**config.mk**
```make
export PLATFORM = ihp-sg13g2
export DESIGN_NAME = regstore_32x32
export DESIGN_NICKNAME = d
export VERILOG_FILES = /design/src/rtl/regstore_32x32.sv
export SDC_FILE = /design/constraint.sdc
export NUM_CORES = 2
export LEC_CHECK = 0
export BUFFER_PORTS_ARGS = -buffer_cell sg13g2_buf_2
export CAP_MARGIN = 10
export CORE_MARGIN = 20
export CORE_UTILIZATION = 40
export CTS_CLUSTER_SIZE = 4
export DETAILED_ROUTE_END_ITERATION = 7
export SYNTH_ARGS = -nofsm -noshare
export SYNTH_HDL_FRONTEND = slang
export SYNTH_SLANG_ARGS = --single-unit
```
**constraint.sdc**
```tcl
create_clock -name clk -period 43.7 [get_ports clk]
set_input_delay 4.37 -clock clk [delete_from_list [all_inputs] [get_ports clk]]
set_output_delay 4.37 -clock clk [all_outputs]
set_load 0.02 [all_outputs]
```
**src/rtl/regstore_32x32.sv**
```systemverilog
// 32 x WIDTH register storage with a 5:32 write decoder; register ZERO_REG always reads 0.
// Optional same-cycle write-through bypass is enabled by defining REGSTORE_WRITE_THROUGH_EN.
module regstore_32x32 #(
    parameter int WIDTH    = 32,
    parameter int ZERO_REG = 31
) (
    input  logic             clk,
    input  logic             reset,
    input  logic             RegWrite,
    input  logic [4:0]       WriteRegister,
    input  logic [WIDTH-1:0] WriteData,
    output logic [WIDTH-1:0] regs [32]
);

    logic [3:0]  bank_en;
    logic [31:0] e;
    logic        unused_zero_en;

    // First decode stage (2:4) also carries RegWrite, so an unknown index with
    // RegWrite low still resolves every enable to 0.
    always_comb begin
        bank_en = '0;
        for (int b = 0; b < 4; b++) begin
            bank_en[b] = RegWrite && (WriteRegister[4:3] == 2'(b));
        end
    end

    always_comb begin
        e = '0;
        for (int b = 0; b < 4; b++) begin
            for (int r = 0; r < 8; r++) begin
                e[b*8 + r] = bank_en[b] && (WriteRegister[2:0] == 3'(r));
            end
        end
    end

    // The zero register's enable is decoded but drives nothing.
    assign unused_zero_en = e[ZERO_REG];

    for (genvar k = 0; k < 32; k++) begin : g_reg
        if (k == ZERO_REG) begin : g_zero
            assign regs[k] = '0;
        end else begin : g_store
            logic [WIDTH-1:0] q;

            always_ff @(posedge clk or posedge reset) begin
                if (reset) begin
                    q <= '0;
                end else if (e[k]) begin
                    q <= WriteData;
                end
            end

`ifdef REGSTORE_WRITE_THROUGH_EN
            // Bypass is suppressed during reset so every entry reads 0 while reset is high.
            assign regs[k] = (e[k] && !reset) ? WriteData : q;
`else
            assign regs[k] = q;
`endif
        end
    end

endmodule

```
# [After elaboration in Yosys (flattened, before gate mapping)]
# Index checks and enable logic that the tools add are counted.
[word_totals] inputBits=40 reg_bits=992 output_inout_bits=1024 word_cells=78
[classes] n_eq_ne=10 n_reduce_logical=37
[ops] op="$logic_and A1 B1 Y1" n=35
[ops] op="$eq A3 B3 Y1 const B" n=4
[ops] op="$eq A3 B2 Y1 const B" n=2
[ops] op="$eq A2 B2 Y1 const B" n=2
[ops] op="$eq A3 B1 Y1 const B" n=1
[ops] op="$logic_not A3 Y1" n=1
[ops] op="$eq A2 B1 Y1 const B" n=1
[ops] op="$logic_not A2 Y1" n=1

# [Depth between registers and ports, before layout]
[logic_depth] word_depth=3 mapped_depth=7 depth_no_buf=3

# [Worst setup path after synthesis]
# Ideal clock, no wire load.
[synth_path] path_kind="input -> register" start="input port WriteRegister[0]" end="register g_reg[18].g_store.q[0]" path_slack_ps=38471 required_time_ps=43578 arrival_ps=5107 stages=7 setup_ps=122 n_path_buf=4 path_cell_list="buf_16 -> nand2b_1 -> buf_4 -> nor4_1 -> buf_4 -> buf_16 -> mux2_1"
[synth_via] elab_chain_len=2
[synth_lines] item="from (decl)" line_no="10" rtl="input logic [4:0] WriteRegister,"
[synth_lines] item="$eq A3 B2 Y1" line_no="32" rtl="e[b*8 + r] = bank_en[b] && (WriteRegister[2:0] == 3'(r));"
[synth_lines] item="$logic_and A1 B1 Y1" line_no="32"
[synth_lines] item="to (signal assigned)" line_no="50" rtl="q <= WriteData;"
[synth_lines] item="to (decl)" line_no="44" rtl="logic [WIDTH-1:0] q;"
# No other way between the ends.
# A chain may end at the register's enable or synchronous reset.

==> impl_summary.md <==
Run status
The run finished, with violations left. The final reports fail on max-fanout violations.

STA
Setup violations remaining at the end of the flow were counted as 0. The clock skew is 0 ps. The final-report max-slew violation count was 0.

Setup repair after global routing left no endpoint under its margin. The smallest clock period supported by the final layout is computed as 6680 ps. Setup total negative slack on the finished layout was measured at 0 ps. The post-layout worst setup margin is ~37000 ps. After layout, the worst path uses 15.3% of the clock period. Measured against its own limit, the worst slew margin works out to 53.0%. The number of max-fanout violations in the final report is 1.

The hold violation total from the final report is 0. The maximum clock rate is 0.150 GHz. For the pin with the worst max-slew slack, the measured transition is about 1200 ps.

Setup path
The endpoint required time on the critical path is 43970 ps. The longest individual stage delay on the worst path is 270 ps. The most common cell type on the critical path is sg13g2_buf_1.

The maximum net fanout on the critical path is 8. The worst setup path is captured at an async pin. The endpoint arrival time on the critical path is approximately 7000 ps. The highest-delay cell along the critical path is sg13g2_buf_1. The critical path in this run is classified as input port to async pin. The critical path startpoint category is an input port. The critical path goes through buf_2 > inv_1 > buf_1 > buf_1 > buf_1 > buf_1 > buf_1 > buf_1 > buf_1 > buf_1 > buf_1 > buf_1 > buf_1.

Floorplanning
The core region is 175000 um2. In this run the core area contains 110 standard-cell rows. The die covers 214000 um2. The die width is 462 um.

The tapcell count is 0. The die is 462 um tall. The top-level I/O count is 1064. The initial utilization of the core area, before any placement, comes to 40.6%.

Power
In this run the power spent charging and discharging nets is 704 uW. Sequential cells burn 44.5% of the power. The static leakage is about 6000 nW. Combinational logic is responsible for 11.7% of the overall power. The relative contribution of the clock network to total power is around 44%. The maximum resistive drop on vdd is roughly 0.58 mV. The internal portion of the total power is approximately 2.7 mW. In this run switching power makes up between 20% and 30% of total power. The power per standard cell area is about 36 nW/um2.

CTS
TritonCTS built the clock tree. The number of buffers inserted for hold repair after clock tree synthesis is 0. The number of clock buffers added by TritonCTS is 329. The total setup buffers inserted after CTS is 0. In this run the number of H-tree levels came out at 6. The clock latency reported for the late side of the worst-skew pair is approximately 430 ps. The cell sitting at the root of the clock tree is a sg13g2_buf_16.

The clock-pin slew reported for the worst setup and hold paths after clock tree synthesis is 20 ps. The number of gates resized after CTS is 0. The clock passes through at most 4 buffers. The tree built by TritonCTS fans out to 992 sinks.

Global route
The initial antenna violation count was 5. Global routing consumed, over all layers together, 11.9% of the routing resources. The via count of the first global-routing pass was 26800. The first global-routing pass estimated 274 mm of wire. Global routing finished with a remaining overflow of 0. The maximum number of pins on one net before global-route repair is 17.

Logic synthesis
Summed over its instances, the top area cell type makes up roughly two thirds of the synthesized netlist area. The post-synthesis sequential element count is 992. Synthesis produced a netlist whose cell count is 2329.

The mapped netlist covers slightly above 70000 um2. For this run, the number of Yosys warnings is 1. Sorting the synthesized cells by area gives the leading types as sg13g2_dfrbpq_1 (68%), sg13g2_mux2_1 (25%), sg13g2_buf_8 (2.1%). Averaged over all synthesized cells, the footprint is 30.6 um2. The share of the yosys chip area belonging to registers is 68.2%. The top cell type by total area after synthesis is sg13g2_dfrbpq_1. The count of unique library cells instantiated by Yosys is 24.

Cells and area
Across the whole layout, storage elements account for 48600 um2. The number of standard cells in the final layout excluding fillers is 3858. The final net count is 3892. Relative to the synthesized area, the layout overhead comes to 33.4%. The register name with the most flops is g.g_store.q. Cells fill roughly 54% of the core in the end. 0 antenna diodes ended up in the layout. The largest registers in the layout are g.g_store.q (992).

The flip-flop count of the largest register after layout is 992. The layout has about 8400 filler cells. In the final layout, the multi-input gates occupy 18500 um2. The share of final-layout standard cells stronger than drive strength 1 is 35.7%.

Placed design
At the end of routability-driven placement, the weighted congestion stood at 0.621. Including well taps, the total number of placed cells is 3521. Before CTS, the worst setup slack after placement is 36570 ps. The half-perimeter wire length after detailed placement is 159 mm. During placement, the flow inserted port buffers numbering 1031.

Detailed routing
The number of nets still failing antenna checks after routing is 0. In the routed layout, each cell is associated on average with a via count of 6.38. The number of remaining DRC errors is 0. The detailed router placed between 20000 and 25000 vias in this run. Wires add up to about 200 mm. The mean routed wirelength per cell is 52.8 um.

The starting DRC count in detailed routing is ~1400. Before antenna repair, the detailed router went through 4 iterations.

Min path
The worst hold path belongs to the class flop to flop.

Job
Max-cap violations in this run came to 0.
logic make-up after synthesis:
kind of cell  Yosys count  synth area share (%)
mux                   992                  25.3
flops                 992                  68.2
buf+inv               297                  5.88
simple gates           47                 0.685
other cells             1                0.0102
per-stage QoR:
step	total power, mW	area, um2	hold slack, ps
4_1_cts	3.45	95100	315
6_report	3.46	95100	312
5_1_grt	3.53	95100	318
2_1_floorplan	1.81	71500	361
3_5_place_dp	1.95	79800	309
3_3_place_gp	1.94	79800	308
synth_stat cells (all sizes together):
cell	number
tielo	1
inv	1
nand2	3
mux2	992
nand2b	5
nor4	3
nor3	12
or4	1
buf	296
nor2b	5
nand4	5
nor2	4
dfrbpq	992
nand3	9
final cells by class:
cell class | count | area share, %
clock buffers | 337 | 16.1
tie cells | 32 | 0.244
repair buffers | 1457 | 13.1
multi-input cells | 1039 | 19.4
flip-flops and latches | 992 | 51.1
inverters | 1 | 0.00573
path summary, 6_finish.rpt:
path | endpoint | depth (start not counted) | startpoint | slack [ps]
worst max-delay path | g_reg[27].g_store.q[31] | 13 | reset | 37020
worst min-delay path | g_reg[7].g_store.q[27] | 1 | g_reg[7].g_store.q[27] | 310
worst max register to register | g_reg[28].g_store.q[13] | 1 | g_reg[28].g_store.q[13] | 43200
worst min register to register | g_reg[7].g_store.q[27] | 1 | g_reg[7].g_store.q[27] | 310
max in group clk | g_reg[13].g_store.q[16] | 7 | WriteRegister[2] | 37470
min in group asynchronous | g_reg[10].g_store.q[26] | 2 | reset | 4250
worst max-delay path, delay by kind of cell:
family | cells | cell delay [ps]
buf+inv | 13 | 2560
cells in the final DEF (no fill, tap or decap):
master / instances
sg13g2_buf_1: 426
sg13g2_buf_16: 337
sg13g2_buf_2: 1031
sg13g2_dfrbpq_1: 992
sg13g2_inv_1: 1
sg13g2_mux2_1: 992
sg13g2_nand2_1: 1
sg13g2_nand2_2: 2
sg13g2_nand2b_1: 3
sg13g2_nand2b_2: 2
sg13g2_nand3_1: 9
sg13g2_nand4_1: 5
sg13g2_nor2_1: 2
sg13g2_nor2_2: 2
sg13g2_nor2b_1: 2
sg13g2_nor2b_2: 3
sg13g2_nor3_1: 11
sg13g2_nor3_2: 1
sg13g2_nor4_1: 2
sg13g2_nor4_2: 1
sg13g2_or4_1: 1
sg13g2_tielo: 32
per-layer routing:
layer | routed length [um] | track usage, %
Metal2 | 104000 | 27.7
Metal3 | 96400 | 20.4
Metal4 | 3330 | 0.0849
Metal5 | 129 | 0
power groups by stage:
stage               Combinational [mW]  Sequential (mW)  Clock, mW
floorplan                        0.109             1.70          0
global placement                 0.401             1.54          0
detailed placement               0.405             1.54          0
CTS                              0.406             1.54       1.51
global route                     0.424             1.55       1.55
finish                           0.405             1.54       1.52
Power figures use the tool's default switching activity.
